### src/rtl/rtc_pkg.sv
// Shared constants and types for the RTC seven-segment scanner: segment patterns,
// digit-slot enumeration and the BCD time-validity check.
package rtc_pkg;

  localparam int NUM_DIGITS = 6;

  localparam logic [6:0] SEG_0    = 7'h3F;
  localparam logic [6:0] SEG_1    = 7'h06;
  localparam logic [6:0] SEG_2    = 7'h5B;
  localparam logic [6:0] SEG_3    = 7'h4F;
  localparam logic [6:0] SEG_4    = 7'h66;
  localparam logic [6:0] SEG_5    = 7'h6D;
  localparam logic [6:0] SEG_6    = 7'h7D;
  localparam logic [6:0] SEG_7    = 7'h07;
  localparam logic [6:0] SEG_8    = 7'h7F;
  localparam logic [6:0] SEG_9    = 7'h6F;
  localparam logic [6:0] SEG_DASH = 7'h40;
  localparam logic [6:0] SEG_OFF  = 7'h00;

  typedef enum logic [2:0] {
    SECL = 3'd0,
    SECM = 3'd1,
    MINL = 3'd2,
    MINM = 3'd3,
    HRL  = 3'd4,
    HRM  = 3'd5
  } digit_idx_e;

  // Element k holds the digit shown in slot k, so the scan index selects it directly.
  typedef logic [NUM_DIGITS-1:0][3:0] time_bcd_t;

  function automatic logic time_invalid(input time_bcd_t t);
    logic bad;
    bad = (t[SECL] > 4'd9) || (t[MINL] > 4'd9) || (t[HRL] > 4'd9) ||
          (t[SECM] > 4'd5) || (t[MINM] > 4'd5) || (t[HRM] > 4'd2) ||
          ((t[HRM] == 4'd2) && (t[HRL] > 4'd3));
    return bad;
  endfunction

endpackage

### src/rtl/rtc_seg_scan_if.sv
// Time digits into the scanner and multiplexed display drive out of it.
interface rtc_seg_scan_if;
  logic [3:0] hrm, hrl, minm, minl, secm, secl;
  logic [6:0] seg;
  logic [5:0] an;
  logic       dp;
  logic       frame_done;
  logic       err;

  modport master (
    output hrm, hrl, minm, minl, secm, secl,
    input  seg, an, dp, frame_done, err
  );

  modport slave (
    input  hrm, hrl, minm, minl, secm, secl,
    output seg, an, dp, frame_done, err
  );
endinterface

### src/rtl/bcd_to_seg.sv
// Combinational BCD to {g,f,e,d,c,b,a} decode; non-decimal codes show a dash.
module bcd_to_seg
  import rtc_pkg::*;
(
  input  logic [3:0] i_bcd,
  output logic [6:0] o_seg
);

  always_comb begin
    o_seg = SEG_DASH;
    case (i_bcd)
      4'd0:    o_seg = SEG_0;
      4'd1:    o_seg = SEG_1;
      4'd2:    o_seg = SEG_2;
      4'd3:    o_seg = SEG_3;
      4'd4:    o_seg = SEG_4;
      4'd5:    o_seg = SEG_5;
      4'd6:    o_seg = SEG_6;
      4'd7:    o_seg = SEG_7;
      4'd8:    o_seg = SEG_8;
      4'd9:    o_seg = SEG_9;
      default: o_seg = SEG_DASH;
    endcase
  end

endmodule

### src/rtl/rtc_seg_scan.sv
// Six-digit multiplexed display scanner: frame-latched time snapshot, one-cycle
// registered outputs, ghost blanking on slot 0 of every digit; free-running, no backpressure.
module rtc_seg_scan
  import rtc_pkg::*;
#(
  parameter int DWELL = 4,
  parameter int LZB   = 1
) (
  input logic           hundred_clk,
  input logic           rst,
  rtc_seg_scan_if.slave bus
);

  localparam logic [7:0] SLOT_LAST = 8'(DWELL - 1);

  digit_idx_e r_idx, w_idx_nxt;
  logic [7:0] r_slot, w_slot_nxt;
  time_bcd_t  r_snap, w_live;
  logic [6:0] r_seg, w_seg_nxt, w_seg_dec;
  logic [5:0] r_an, w_an_nxt;
  logic       r_dp, w_dp_nxt;
  logic       r_frame_done, w_fd_nxt;
  logic       r_err;
  logic       w_slot_last, w_cap, w_lead_blank;

  assign w_live       = {bus.hrm, bus.hrl, bus.minm, bus.minl, bus.secm, bus.secl};
  assign w_slot_last  = (r_slot == SLOT_LAST);
  assign w_cap        = (r_idx == SECL) && (r_slot == 8'd0);
  assign w_lead_blank = (LZB != 0) && (r_idx == HRM) && (r_snap[HRM] == 4'd0);

  bcd_to_seg u_dec (
    .i_bcd (r_snap[r_idx]),
    .o_seg (w_seg_dec)
  );

  always_comb begin
    w_slot_nxt = r_slot + 8'd1;
    w_idx_nxt  = r_idx;
    if (w_slot_last) begin
      w_slot_nxt = 8'd0;
      w_idx_nxt  = (r_idx == HRM) ? SECL : digit_idx_e'(r_idx + 3'd1);
    end

    // Slot 0 of each digit stays dark so the previous digit's segments never ghost.
    w_an_nxt  = 6'b111111;
    w_seg_nxt = SEG_OFF;
    w_dp_nxt  = 1'b0;
    w_fd_nxt  = (r_idx == HRM) && w_slot_last;
    if (r_slot != 8'd0) begin
      w_an_nxt  = ~(6'b000001 << r_idx);
      w_seg_nxt = w_lead_blank ? SEG_OFF : w_seg_dec;
      w_dp_nxt  = ((r_idx == MINL) || (r_idx == HRL)) && !r_snap[SECL][0];
    end
  end

  always_ff @(posedge hundred_clk) begin
    if (!rst) begin
      r_idx        <= SECL;
      r_slot       <= 8'd0;
      r_snap       <= '0;
      r_an         <= 6'b111111;
      r_seg        <= SEG_OFF;
      r_dp         <= 1'b0;
      r_frame_done <= 1'b0;
      r_err        <= 1'b0;
    end else begin
      r_idx        <= w_idx_nxt;
      r_slot       <= w_slot_nxt;
      r_an         <= w_an_nxt;
      r_seg        <= w_seg_nxt;
      r_dp         <= w_dp_nxt;
      r_frame_done <= w_fd_nxt;
      if (w_cap) begin
        r_snap <= w_live;
        if (time_invalid(w_live)) r_err <= 1'b1;
      end
    end
  end

  assign bus.seg        = r_seg;
  assign bus.an         = r_an;
  assign bus.dp         = r_dp;
  assign bus.frame_done = r_frame_done;
  assign bus.err        = r_err;

endmodule

### src/flat_wrapper.sv
// flat-port wrapper written by rule: the top's interface ports become plain ports
module rtc_seg_scan_flat import rtc_pkg::*;
#(
  parameter int DWELL = 4,
  parameter int LZB   = 1
)
  (hundred_clk, rst, bus_hrm, bus_hrl, bus_minm, bus_minl, bus_secm, bus_secl, bus_seg, bus_an, bus_dp, bus_frame_done, bus_err);
  rtc_seg_scan_if bus_i ();
  input logic hundred_clk;
  input logic rst;
  input wire logic [$bits(bus_i.hrm)-1:0] bus_hrm;
  input wire logic [$bits(bus_i.hrl)-1:0] bus_hrl;
  input wire logic [$bits(bus_i.minm)-1:0] bus_minm;
  input wire logic [$bits(bus_i.minl)-1:0] bus_minl;
  input wire logic [$bits(bus_i.secm)-1:0] bus_secm;
  input wire logic [$bits(bus_i.secl)-1:0] bus_secl;
  output wire logic [$bits(bus_i.seg)-1:0] bus_seg;
  output wire logic [$bits(bus_i.an)-1:0] bus_an;
  output wire logic [$bits(bus_i.dp)-1:0] bus_dp;
  output wire logic [$bits(bus_i.frame_done)-1:0] bus_frame_done;
  output wire logic [$bits(bus_i.err)-1:0] bus_err;
  assign bus_i.hrm = bus_hrm;
  assign bus_i.hrl = bus_hrl;
  assign bus_i.minm = bus_minm;
  assign bus_i.minl = bus_minl;
  assign bus_i.secm = bus_secm;
  assign bus_i.secl = bus_secl;
  assign bus_seg = bus_i.seg;
  assign bus_an = bus_i.an;
  assign bus_dp = bus_i.dp;
  assign bus_frame_done = bus_i.frame_done;
  assign bus_err = bus_i.err;
  rtc_seg_scan #(.DWELL(DWELL), .LZB(LZB)) u_core (.hundred_clk(hundred_clk), .rst(rst), .bus(bus_i));
endmodule
### config.mk
export PLATFORM = ihp-sg13g2
export DESIGN_NAME = rtc_seg_scan_flat
export DESIGN_NICKNAME = d
export VERILOG_FILES = /design/src/rtl/rtc_pkg.sv /design/src/rtl/rtc_seg_scan_if.sv /design/src/rtl/bcd_to_seg.sv /design/src/rtl/rtc_seg_scan.sv /design/src/flat_wrapper.sv
export SDC_FILE = /design/constraint.sdc
export NUM_CORES = 1
export LEC_CHECK = 0
export BUFFER_PORTS_ARGS = -buffer_cell sg13g2_buf_2
export CAP_MARGIN = 30
export CORE_MARGIN = 20
export CORE_UTILIZATION = 61
export DETAILED_ROUTE_END_ITERATION = 16
export GPL_TIMING_DRIVEN = 0
export MAX_ROUTING_LAYER = Metal4
export PLACE_DENSITY = 0.86
export SLEW_MARGIN = 25
export SYNTH_ARGS = -nofsm -noshare
export SYNTH_HDL_FRONTEND = slang
export SYNTH_SLANG_ARGS = --single-unit
### constraint.sdc
create_clock -name hundred_clk -period 2 [get_ports hundred_clk]
set_input_delay 0.1 -clock hundred_clk [delete_from_list [all_inputs] [get_ports hundred_clk]]
set_output_delay 0.1 -clock hundred_clk [all_outputs]
set_load 0.02 [all_outputs]
== After elaboration in Yosys (flattened, before gate mapping) ==
Memories as Yosys holds them, arrays and structs flattened. A register that Yosys moved wholly into a read port is not among the register bits.
Cells that the tools add are included.

* Input port bits: 26
* Register bits after elaboration: 44
* Output and inout port bits: 16
* ROM bits: 112
* Memories: 1
* Logic and storage cells: 56

{| class="wikitable"
|+ Memories
! memory !! depth !! bits a word !! read ports !! clocked after memory_dff !! wr ports !! RTL line !! text
|-
| (name not given) || 16 || 7 || 1 || 1 || 0 || bcd_to_seg.sv:11 || <nowiki>case (i_bcd)</nowiki>
|}

* Order comparisons: 8
* Multiplexer cells: 3
* Add/subtract/negate cells: 2
* Eq/ne operators: 5
* Shift operators: 1
* Reduce and logical (&&, ||, !) cells: 21
* Bitwise gates (word level): 3

{| class="wikitable"
|+ Operators by type and width
! kind !! count
|-
| $bmux W4 S3 || 1
|-
| $gt A4 B4 Y1 const B || 3
|-
| $add A8 B1 Y8 const B || 1
|-
| $eq A8 B2 Y1 const B || 1
|-
| $gt A4 B2 Y1 const B || 2
|-
| $gt A4 B3 Y1 const B || 2
|-
| $logic_not A8 Y1 || 1
|-
| $reduce_bool A8 Y1 || 1
|-
| $logic_or A1 B1 Y1 || 7
|-
| $eq A3 B3 Y1 const B || 2
|-
| $not A6 Y6 || 1
|-
| $shl A1 B3 Y6 const A || 1
|-
| $logic_and A1 B1 Y1 || 5
|-
| $eq A4 B2 Y1 const B || 1
|-
| $logic_not A4 Y1 || 1
|-
| $lt A3 B4 Y1 const B || 1
|-
| $mux W4 || 1
|-
| $reduce_and A2 Y1 || 2
|-
| $add A3 B1 Y3 const B || 1
|-
| $eq A3 B2 Y1 const B || 1
|-
| $logic_not A3 Y1 || 1
|-
| $mux W3 || 1
|-
| $reduce_or A3 Y1 || 1
|-
| $not A1 Y1 || 2
|-
| 2 further kinds || 2
|}

== Depth between registers and ports, before layout ==
Gate-level depths: netlist (run 1).

* Depth in word-level cells: 8
* Mapped depth: 8
* Gate-level depth less buffers: 6

== By module ==
From an unflattened synthesis (run 1), not the netlist that was laid out.

* Cell total of the unflattened synthesis: 278
* Area total of the unflattened synthesis: 4,713.6 sq um

{| class="wikitable"
|+ Modules (own cells, without submodules)
! module !! area an instance (sq um) !! cells an instance !! times used !! seq. area each (sq um)
|-
| rtc_seg_scan || 4,450.6 || 256 || 1 || 2,498.4
|-
| bcd_to_seg || 263.1 || 22 || 1 || 0.0
|}

== Worst setup path after synthesis (run 1) ==
OpenSTA, ideal clock, no wires.

* Path type: register -> register
* Start: register u_core.r_slot[2]
* End: register u_core.r_snap[10] (netlist bit)
* Setup time: 0.117 ns
* Data arrival time: 1.012 ns
* Data required time: 1.883 ns
* Stages on the path, launching flop included: 8
* Path buffers: 2
* Path slack: 0.871 ns
* Path through: dfrbpq_1 -> nor4_2 -> nand3_1 -> or4_1 -> buf_8 -> buf_16 -> mux2_1 -> and2_1

* Word-level cells in the longest chain between the ends: 2

{| class="wikitable"
|+ RTL lines
! item !! RTL line !! text
|-
| from (decl) || rtc_seg_scan.sv:17 || <nowiki>logic [7:0] r_slot, w_slot_nxt;</nowiki>
|-
| from (signal assigned) || rtc_seg_scan.sv:68 || <nowiki>r_slot <= w_slot_nxt;</nowiki>
|-
| $logic_not A8 Y1 || rtc_seg_scan.sv:28 || <nowiki>assign w_cap = (r_idx == SECL) && (r_slot == 8'd0);</nowiki>
|-
| $logic_and A1 B1 Y1 || rtc_seg_scan.sv:28 ||
|-
| to (signal assigned) || rtc_seg_scan.sv:74 || <nowiki>r_snap <= w_live;</nowiki>
|-
| to (decl) || rtc_seg_scan.sv:18 || <nowiki>time_bcd_t r_snap, w_live;</nowiki>
|}

Every way passes these cells.
A chain may end at the register's enable or synchronous reset.

== Worst setup path in the final report (run 1) ==
* Start: register u_core.r_idx[1]
* End: register u_core.r_seg[6], in the netlist u_core.bus.seg[6]

* Word-level cells in the longest chain between the ends: 3
* Elaborated cells on any way between the ends: 5

{| class="wikitable"
|+ RTL lines
! item !! RTL line !! text
|-
| from (decl) || rtc_seg_scan.sv:16 || <nowiki>digit_idx_e r_idx, w_idx_nxt;</nowiki>
|-
| from (signal assigned) || rtc_seg_scan.sv:67 || <nowiki>r_idx <= w_idx_nxt;</nowiki>
|-
| $eq A3 B3 Y1 || rtc_seg_scan.sv:29 || <nowiki>assign w_lead_blank = (LZB != 0) && (r_idx == HRM) && (r_snap[HRM] == 4'd0);</nowiki>
|-
| $logic_and A1 B1 Y1 || rtc_seg_scan.sv:29 ||
|-
| $reduce_or A3 Y1 (no source line) || - ||
|-
| to (decl) || rtc_seg_scan.sv:19 || <nowiki>logic [6:0] r_seg, w_seg_nxt, w_seg_dec;</nowiki>
|}

Parallel ways exist; a longest one is shown, timed or not. The select of a mux whose other input is x is not followed.

==> results.json, run 1 <==
{
  "clock-sinks": 51,
  "timing.final.crit_period_ns": 1.52,
  "totalWireLength_mm": 7.96,
  "initialDrtViolationCount": 77,
  "setup_violations": 0,
  "number_of_optimization_iterations_in_the_first_detailed_route_pass": 4,
  "unrepaired_setup_endpoints_after_global_routing": "no",
  "clk_pin_slew_worst_paths_ns": 0.05,
  "final_layout_size_suffix_gt1_frac": 0.171,
  "grt_antenna_before_repair": 0,
  "tns_ns": 0,
  "post-route-period-util": 0.761,
  "synth.yosys.seq_area_share": 0.517,
  "grt_start_max_net_pins": 9,
  "root_buffer": "buf_4",
  "critical_path.max_fanout": 8,
  "area_of_the_core_region_um2": 7380,
  "syn_area_per_cell_um2": 18.7,
  "drv_cap": 0,
  "core.rowCount": 22,
  "synth_top_area_frac": 0.517,
  "area.growth.synth_to_final_pct": 19.9,
  "clk-insertion-delay-late_ns": 0.23,
  "power_density_nw_per_um2": 386,
  "pins_over_their_fanout_limit": 0,
  "grt_first_pass_wirelength_mm": 12.7,
  "power.share.clock": 0.172,
  "synth.top_cells.by_area": "dfrbpq_1 52%, mux2_1 8.3%, and2_1 6.4%, nand2_1 3.2%, a21oi_1 2.8%",
  "initial_utilization": 0.655,
  "drt-wirelength-per-cell_um": 21.3,
  "cts_tree": "built",
  "outcome": "finished clean",
  "routed-via-count": 1992,
  "yosys_register_bits": 51,
  "internal_power_mw": 1.83,
  "fill_count": 314,
  "slew_viol_final": 0,
  "timing.reg2reg.worst_path_depth": 8,
  "cts_buffers": 9,
  "die_w_um": 129,
  "ctsHoldBuffers": 0,
  "sw_frac_of_total": 0.181,
  "fmax_mhz": 657,
  "r2r_setup_slack_ns": 0.48,
  "port_buffers": 40,
  "num_antenna_cells": 0,
  "critPathKind": "flip-flop to flip-flop",
  "detail_route.drc_violations": 0,
  "worstPathRequired_ns": 2.11,
  "syn_area_um2": 4830,
  "cp-end-kind": "flip-flop",
  "ant_nets": 0,
  "p_seq_frac": 0.666,
  "cp-endpoint": "u_core.bus.seg[6]",
  "critPathLaunchType": "flip-flop",
  "maxSlewHeadroom": 0.888,
  "synth_largest_area_cell": "dfrbpq_1",
  "vias_per_cell": 5.33,
  "synth_cells": 259,
  "ys.flop_type": "dfrbpq_1",
  "r2r_end": "u_core.bus.seg[6]",
  "crit_path_start": "u_core.r_idx[1]",
  "cts_buffer_depth": 2,
  "placement.cell_area_um2": 5640,
  "die_h_um": 129,
  "grt_pass1_vias": 2061,
  "cts-resized-gates": 0,
  "synthesis_warnings": 1,
  "final_net_count": 397,
  "leakagePower_nw": 134,
  "globalRouteTotalUtil": 0.0972,
  "gp_routability_congestion": 0.640,
  "timing.critical_path.arrival_ns": 1.63,
  "yosysUniqueCellTypes": 33,
  "timing_worst_slew_pin_value_ns": 0.281,
  "floorplan.die_area_um2": 16600,
  "p_switching_mw": 0.405,
  "grt_overflow_total": 0,
  "r2r-start": "u_core.r_idx[1]",
  "finalHoldViolations": 0,
  "well_tap_count": 0,
  "clock_tree.htree_level_count": 3,
  "cts.repair_timing.setup_buffer_count": 0,
  "postLayoutCellArea_um2": 5800,
  "place.detailed.hpwl_mm": 6.45,
  "fin_worst_skew_ns": 0.00366,
  "top_level_ports": 42,
  "worstHoldPathType": "input port to flip-flop",
  "layout_common_cells": "51 x dfrbpq_1, 51 x tiehi, 40 x buf_2",
  "vdd.ir_drop.worst_mv": 3.21,
  "combPwrFrac": 0.162
}
## cell usage after synthesis (2+ instances only)
master and instances:
buf_1 5, xor2_1 4, nor2b_1 7, a221oi_1 3, mux2_2 2, buf_8 3, nand4_1 2, dfrbpq_1 51
a21oi_1 15, nor2_1 9, nand2b_1 8, and2_1 34, xnor2_1 5, inv_1 6, a22oi_1 4, a21o_1 9
nand2_1 21, or3_1 2, mux2_1 22, nand3_1 6, and4_1 4, buf_4 5, nor4_1 3, nor3_1 5
o21ai_1 15, buf_16 2
## sequential cells by signal, indices dropped and copies added, names as in the netlist
signal and cells:
u_core.bus.dp 1, u_core.bus.frame_done 1, u_core.bus.seg 7, u_core.r_snap 24, u_core.r_idx 3, u_core.r_slot 8, u_core.bus.an 6, u_core.bus.err 1
## routing by layer
| metal | GRT usage | vias to the layer above | wire length, µm |
|---|---|---|---|
| Metal1 | - | 1108 | - |
| Metal2 | 0.184 | 855 | 4490 |
| Metal3 | 0.104 | 29 | 3310 |
| Metal4 | 0.00143 | 0 | 165 |
| Metal5 | - | - | 0 |
## how the worst min path moves through the flow
stage,from,to,depth (start not counted)
final,bus_secl[0],u_core.r_snap[0],3
after global routing,bus_hrm[2],u_core.r_snap[22],3
after CTS,bus_secl[0],u_core.r_snap[0],3
after detailed placement,u_core.bus.err,u_core.bus.err,2
after global placement,u_core.bus.err,u_core.bus.err,2
after floorplan,u_core.r_snap[0],u_core.bus.dp,1
## power by group through the flow
stage	Sequential (mW)	Clock (mW)	Combinational (mW)
3_3_place_gp	1.51	0	0.345
6_report	1.49	0.384	0.363
3_5_place_dp	1.51	0	0.360
4_1_cts	1.49	0.394	0.362
2_1_floorplan	1.51	0	0.263
5_1_grt	1.49	0.427	0.396
## critical path, stage by stage (launching register included)
cell and delay (ns):
dfrbpq_1 0.26, buf_8 0.11, buf_1 0.14, nand2b_1 0.11, a21oi_1 0.06, o21ai_1 0.26, nand2_1 0.23, a21o_1 0.15
a21oi_1 0.06
## per-stage QoR
step / setup WS (ns) / util / instances / power [mW] / hold WS [ns]
after detailed placement: 0.497 / 0.764 / 360 / 1.87 / 0.282
after floorplan: 0.871 / - / 309 / 1.77 / 0.251
final: 0.479 / 0.785 / 374 / 2.24 / 0.127
after global placement: 0.694 / 0.753 / 349 / 1.85 / 0.273
after CTS: 0.483 / 0.785 / 374 / 2.25 / 0.122
after global routing: 0.330 / 0.785 / 374 / 2.32 / 0.108
## layout make-up
| type | count | area [µm²] | area share |
|---|---|---|---|
| Clock inverter | 5 | 27.2 | 0.00469 |
| Clock buffer | 9 | 131 | 0.0225 |
| Buffer | 15 | 270 | 0.0466 |
| Tie cell | 51 | 370 | 0.0638 |
| Inverter | 6 | 32.7 | 0.00563 |
| Multi-Input combinational cell | 186 | 2020 | 0.349 |
| Sequential cell | 51 | 2500 | 0.431 |
| Timing Repair Buffer | 51 | 443 | 0.0764 |
## logic make-up after synthesis
family	share of synthesized area
xor gates and xnor gates	0.0270
muxes	0.0908
buffers and inverters	0.0627
AOI/OAI and AO/OA	0.0979
DFF	0.517
and+or+nand+nor	0.203
other	0.00150
(Power assumes the default switching activity.)
==> run 2: changes to the inputs <==
--- a/config.mk
+++ b/config.mk
@@ -5,14 +5,15 @@
 export SDC_FILE = /design/constraint.sdc
 export NUM_CORES = 1
 export LEC_CHECK = 0
+export ABC_AREA = 1
 export BUFFER_PORTS_ARGS = -buffer_cell sg13g2_buf_2
 export CAP_MARGIN = 30
 export CORE_MARGIN = 20
-export CORE_UTILIZATION = 61
+export CORE_UTILIZATION = 51
 export DETAILED_ROUTE_END_ITERATION = 16
 export GPL_TIMING_DRIVEN = 0
 export MAX_ROUTING_LAYER = Metal4
-export PLACE_DENSITY = 0.86
+export PLACE_DENSITY = 0.76
 export SLEW_MARGIN = 25
 export SYNTH_ARGS = -nofsm -noshare
 export SYNTH_HDL_FRONTEND = slang
==> constraint.sdc (replaced) <==
create_clock -name hundred_clk -period 1.3 [get_ports hundred_clk]
set_input_delay 0.065 -clock hundred_clk [delete_from_list [all_inputs] [get_ports hundred_clk]]
set_output_delay 0.065 -clock hundred_clk [all_outputs]
set_load 0.02 [all_outputs]
==> results.json, run 2 <==
{
  "outcome": "finished clean",
  "root_buffer": "buf_4",
  "initialDrtViolationCount": 134,
  "power_density_nw_per_um2": 591,
  "clock-sinks": 51,
  "routed-via-count": 2180,
  "tns_ns": 0,
  "clk_pin_slew_worst_paths_ns": 0.05,
  "top_level_ports": 42,
  "yosysUniqueCellTypes": 28,
  "yosys.cell_count.top_type": "dfrbpq_1",
  "port_buffers": 40,
  "well_tap_count": 0,
  "post-route-period-util": 0.947,
  "vdd.ir_drop.worst_mv": 5.58,
  "drt-wirelength-per-cell_um": 19.5,
  "globalRouteTotalUtil": 0.0876,
  "synth.top_cells.by_area": "dfrbpq_1 52%, nand2_1 6.2%, nor2_1 6.0%, o21ai_1 6.0%, inv_1 4.1%",
  "combPwrFrac": 0.165,
  "timing_worst_slew_pin_value_ns": 0.187,
  "clock_tree.htree_level_count": 3,
  "internal_power_mw": 2.79,
  "grt_first_pass_wirelength_mm": 13.6,
  "vias_per_cell": 5.02,
  "clk-insertion-delay-late_ns": 0.23,
  "layout_common_cells": "51 x tiehi, 47 x dfrbpq_1, 44 x buf_2",
  "slew_viol_final": 0,
  "cts_buffers": 9,
  "metal3_length_mm": 3.86,
  "synth.yosys.seq_area_share": 0.519,
  "core.rowCount": 24,
  "placement.cell_area_um2": 5610,
  "sw_frac_of_total": 0.206,
  "worstHoldPathType": "input port to flip-flop",
  "final_critical_path_setup_slack_ns": 0.0687,
  "maxSlewHeadroom": 0.925,
  "critPathKind": "flip-flop to flip-flop",
  "initial_utilization": 0.547,
  "critPathLaunchType": "flip-flop",
  "metal4WireLength_um": 92,
  "dp_worst_setup_slack_ns": -0.420,
  "pins_over_their_fanout_limit": 0,
  "p_switching_mw": 0.725,
  "totalWireLength_mm": 8.46,
  "r2r_setup_slack_ns": 0.07,
  "die_h_um": 137,
  "num_antenna_cells": 0,
  "power.share.clock": 0.172,
  "gp_routability_congestion": 0.676,
  "finalHoldViolations": 0,
  "fin_worst_skew_ns": 0.00673,
  "cp-end-kind": "flip-flop",
  "top_register": "u_core.r_snap",
  "fmax_mhz": 812,
  "p_seq_frac": 0.663,
  "postLayoutCellArea_um2": 5950,
  "leakagePower_nw": 207,
  "layout.cells.most_common": "tiehi",
  "yosys_register_bits": 51,
  "floorplan.die_area_um2": 18800,
  "grt_start_max_net_pins": 9,
  "critical_path.max_fanout": 8,
  "number_of_optimization_iterations_in_the_first_detailed_route_pass": 4,
  "area_of_the_core_region_um2": 8800,
  "area.growth.synth_to_final_pct": 23.7,
  "wl_metal2_mm": 4.50,
  "cts_buffer_depth": 2,
  "detail_route.drc_violations": 0,
  "synth_top_area_frac": 0.519,
  "syn_area_per_cell_um2": 15.5,
  "setup_violations": 0,
  "place.detailed.hpwl_mm": 6.71,
  "final_layout_size_suffix_gt1_frac": 0.283,
  "grt_antenna_before_repair": 0,
  "ant_nets": 0,
  "drv_cap": 0,
  "synthesis_warnings": 1,
  "cts_tree": "built",
  "synth_cells": 310,
  "fill_count": 463,
  "die_w_um": 137,
  "synth_largest_area_cell": "dfrbpq_1",
  "grt_overflow_total": 0,
  "final_net_count": 457,
  "ys.flop_type": "dfrbpq_1",
  "timing.critical_path.arrival_ns": 1.34,
  "timing.final.crit_period_ns": 1.23,
  "grt_pass1_vias": 2290,
  "synth.cells.most_frequent": "51 x dfrbpq_1, 41 x nand2_1, 40 x nor2_1",
  "worstPathRequired_ns": 1.41,
  "syn_area_um2": 4810,
  "largest_register_ff_count": 24
}
-- run 2: per-layer routing --
metal | vias to the layer above | GRT usage | part of all wire
Metal1 | 1228 | - | -
Metal2 | 933 | 0.153 | 0.53
Metal3 | 19 | 0.104 | 0.46
Metal5 | - | - | 0
Metal4 | 0 | 0 | 0.011
-- run 2: power by group through the flow --
stage	logic, mW	clock network, mW	registers, mW
floorplan	0.347	0	2.38
global placement	0.509	0	2.36
detailed placement	0.533	0	2.36
CTS	0.563	0.628	2.33
global route	0.647	0.680	2.34
finish	0.582	0.605	2.33
-- run 2: timing repair --
item,CTS,global route
setup buffers,8,1
pin swaps,4,5
gates resized for setup,10,16
setup endpoints to repair,31,23
hold endpoints to repair,2,0
hold buffers,1,0
-- run 2: layout make-up --
type | count | area [µm²] | share of cell area
Buffer | 10 | 169 | 0.0284
Clock buffer | 9 | 131 | 0.0220
Clock inverter | 5 | 27.2 | 0.00457
Inverter | 41 | 256 | 0.0430
Multi-Input combinational cell | 207 | 1910 | 0.321
Sequential cell | 51 | 2510 | 0.421
Tie cell | 51 | 370 | 0.0622
Timing Repair Buffer | 60 | 582 | 0.0979
-- run 2: worst paths after layout --
check             cells past startpoint        startpoint           endpoint
setup reg to reg                     13   u_core.r_idx[0]  u_core.bus.seg[1]
setup / recovery                     13   u_core.r_idx[0]  u_core.bus.seg[1]
hold / removal                        3        bus_hrl[0]  u_core.r_snap[16]
hold reg to reg                       1  u_core.r_snap[0]      u_core.bus.dp
-- run 2: logic make-up (layout without fill, tap and decap cells) --
family | count (synthesis) | after routing | synth area share
AND/OR/NAND/NOR | 141 | 141 | 0.254
AO/OA/AOI/OAI | 66 | 66 | 0.138
flip-flops | 51 | 51 | 0.519
buffers and inverters | 51 | 125 | 0.0879
other | 1 | 51 | 0.00151
-- run 2: through the flow --
step                utilization  hold WS, ns  cells  total power, mW
floorplan                     -        0.201    360             2.72
global placement          0.630        0.245    400             2.87
detailed placement        0.638        0.244    410             2.90
CTS                       0.668       0.0302    433             3.52
global route              0.677       0.0255    434             3.67
finish                    0.677       0.0376    434             3.52
-- run 2: critical path, stage by stage, from the launching register on --
cell and delay [ns]:
dfrbpq_2 0.20, buf_16 0.08, buf_8 0.09, inv_8 0.03, nand2_2 0.06, buf_8 0.09
o21ai_1 0.09, nor2b_2 0.14, nor2b_2 0.07, nand2_2 0.05, nand2_2 0.07, nor2_2 0.05
nand2_1 0.05, nand2_1 0.03
==> run 3: changes to the inputs <==
--- a/config.mk
+++ b/config.mk
@@ -8,12 +8,12 @@
 export ABC_AREA = 1
 export BUFFER_PORTS_ARGS = -buffer_cell sg13g2_buf_2
 export CAP_MARGIN = 30
-export CORE_MARGIN = 20
+export CORE_MARGIN = 17
 export CORE_UTILIZATION = 51
 export DETAILED_ROUTE_END_ITERATION = 16
 export GPL_TIMING_DRIVEN = 0
 export MAX_ROUTING_LAYER = Metal4
-export PLACE_DENSITY = 0.76
+export PLACE_DENSITY_LB_ADDON = 0.08
 export SLEW_MARGIN = 25
 export SYNTH_ARGS = -nofsm -noshare
 export SYNTH_HDL_FRONTEND = slang
==> results.json, run 3 (synthesis gave the netlist of run 2 again) <==
{
  "outcome": "finished clean",
  "gp_routability_congestion": 0.605,
  "well_tap_count": 0,
  "detail_route.drc_violations": 0,
  "drv_cap": 0,
  "totalWireLength_mm": 8.46,
  "top_level_ports": 42,
  "maxSlewHeadroom": 0.902,
  "vias_per_cell": 5.12,
  "cts_buffers": 9,
  "place.detailed.hpwl_mm": 6.70,
  "top_register": "u_core.r_snap",
  "pins_over_their_fanout_limit": 0,
  "final_layout_size_suffix_gt1_frac": 0.271,
  "grt_pass1_vias": 2310,
  "dp_worst_setup_slack_ns": -0.429,
  "clk-insertion-delay-late_ns": 0.23,
  "vdd.ir_drop.worst_mv": 8.17,
  "slew_viol_final": 0,
  "power_density_nw_per_um2": 593,
  "grt_first_pass_wirelength_mm": 13.4,
  "fin_worst_skew_ns": 0.00380,
  "layout_common_cells": "51 x tiehi, 47 x dfrbpq_1, 46 x buf_2",
  "leakagePower_nw": 228,
  "port_buffers": 40,
  "grt_overflow_total": 0,
  "num_antenna_cells": 0,
  "unrepaired_setup_endpoints_after_global_routing": "no",
  "ant_nets": 0,
  "post-route-period-util": 0.919,
  "grt_antenna_before_repair": 0,
  "final_critical_path_setup_slack_ns": 0.105,
  "initial_utilization": 0.528,
  "postLayoutCellArea_um2": 5930,
  "timing.critical_path.arrival_ns": 1.31,
  "fmax_mhz": 837,
  "root_buffer": "buf_4",
  "grt_start_max_net_pins": 9,
  "timing_worst_slew_pin_value_ns": 0.246,
  "final_cells": 435,
  "timing.final.crit_period_ns": 1.19,
  "final_net_count": 458,
  "worstHoldPathType": "input port to flip-flop",
  "tns_ns": 0,
  "layout.cells.most_common": "tiehi",
  "clk_pin_slew_worst_paths_ns": 0.05,
  "critPathLaunchType": "flip-flop",
  "globalRouteTotalUtil": 0.0975,
  "largest_register_ff_count": 24,
  "area.growth.synth_to_final_pct": 23.2,
  "clock_tree.htree_level_count": 3,
  "floorplan.die_area_um2": 17200,
  "cp-end-kind": "flip-flop",
  "placement.cell_area_um2": 5610,
  "cts_tree": "built",
  "clock-sinks": 51,
  "area_of_the_core_region_um2": 9120,
  "timing.hold.ws_ns": 0.0374,
  "critical_path.max_fanout": 8,
  "setup_violations": 0,
  "worstPathRequired_ns": 1.41,
  "post-place-cells": 410,
  "initialDrtViolationCount": 117,
  "finalHoldViolations": 0,
  "critPathKind": "flip-flop to flip-flop",
  "fin_util": 0.650,
  "cts_buffer_depth": 2,
  "routed-via-count": 2226,
  "core.rowCount": 25,
  "die_h_um": 131,
  "die_w_um": 131,
  "number_of_optimization_iterations_in_the_first_detailed_route_pass": 4,
  "power_mw": 3.52,
  "drt-wirelength-per-cell_um": 19.5
}
## run 3: path summary, 6_finish.rpt
path,from,end,slack (ns),cells after the start
setup / recovery,u_core.r_slot[5],u_core.r_snap[10],0.11,8
hold / removal,bus_secm[1],u_core.r_snap[5],0.04,3
setup reg to reg,u_core.r_slot[5],u_core.r_snap[10],0.11,8
hold reg to reg,u_core.r_snap[0],u_core.bus.dp,0.27,1
## run 3: area by class of cell
cell class	instances	area, µm²
Buffer	9	132
Inverter	41	254
Sequential cell	51	2510
Timing Repair Buffer	62	610
Tie cell	51	370
Multi-Input combinational cell	207	1900
Clock buffer	9	131
Clock inverter	5	27.2
Fill cell	487	3190
## run 3: timing repair
item	4_1_cts	5_1_grt
endpoints found under the setup margin	31	23
hold buffers	1	0
endpoints found under the hold margin	2	0
pin swaps	4	4
gates resized for setup	14	9
setup buffers	8	3
## run 3: power breakdown
part | internal (mW) | switching (mW) | total [mW]
Clock | 0.267 | 0.335 | 0.602
Sequential | 2.29 | 0.0407 | 2.33
Combinational | 0.235 | 0.345 | 0.580
Total | 2.79 | 0.721 | 3.52
## run 3: per-layer routing
layer,up-vias,GRT usage,wire [µm]
Metal1,1230,-,-
Metal2,950,0.178,4420
Metal3,46,0.107,3670
Metal4,0,0.00384,376
Metal5,-,-,0
## run 3: worst max-delay path, stage by stage, from the launching register on
cell	delay, ns
dfrbpq_2	0.20
nor2_2	0.05
nand3_1	0.10
nor4_2	0.16
nand2_2	0.15
buf_4	0.12
buf_2	0.12
o21ai_1	0.14
a21oi_1	0.05
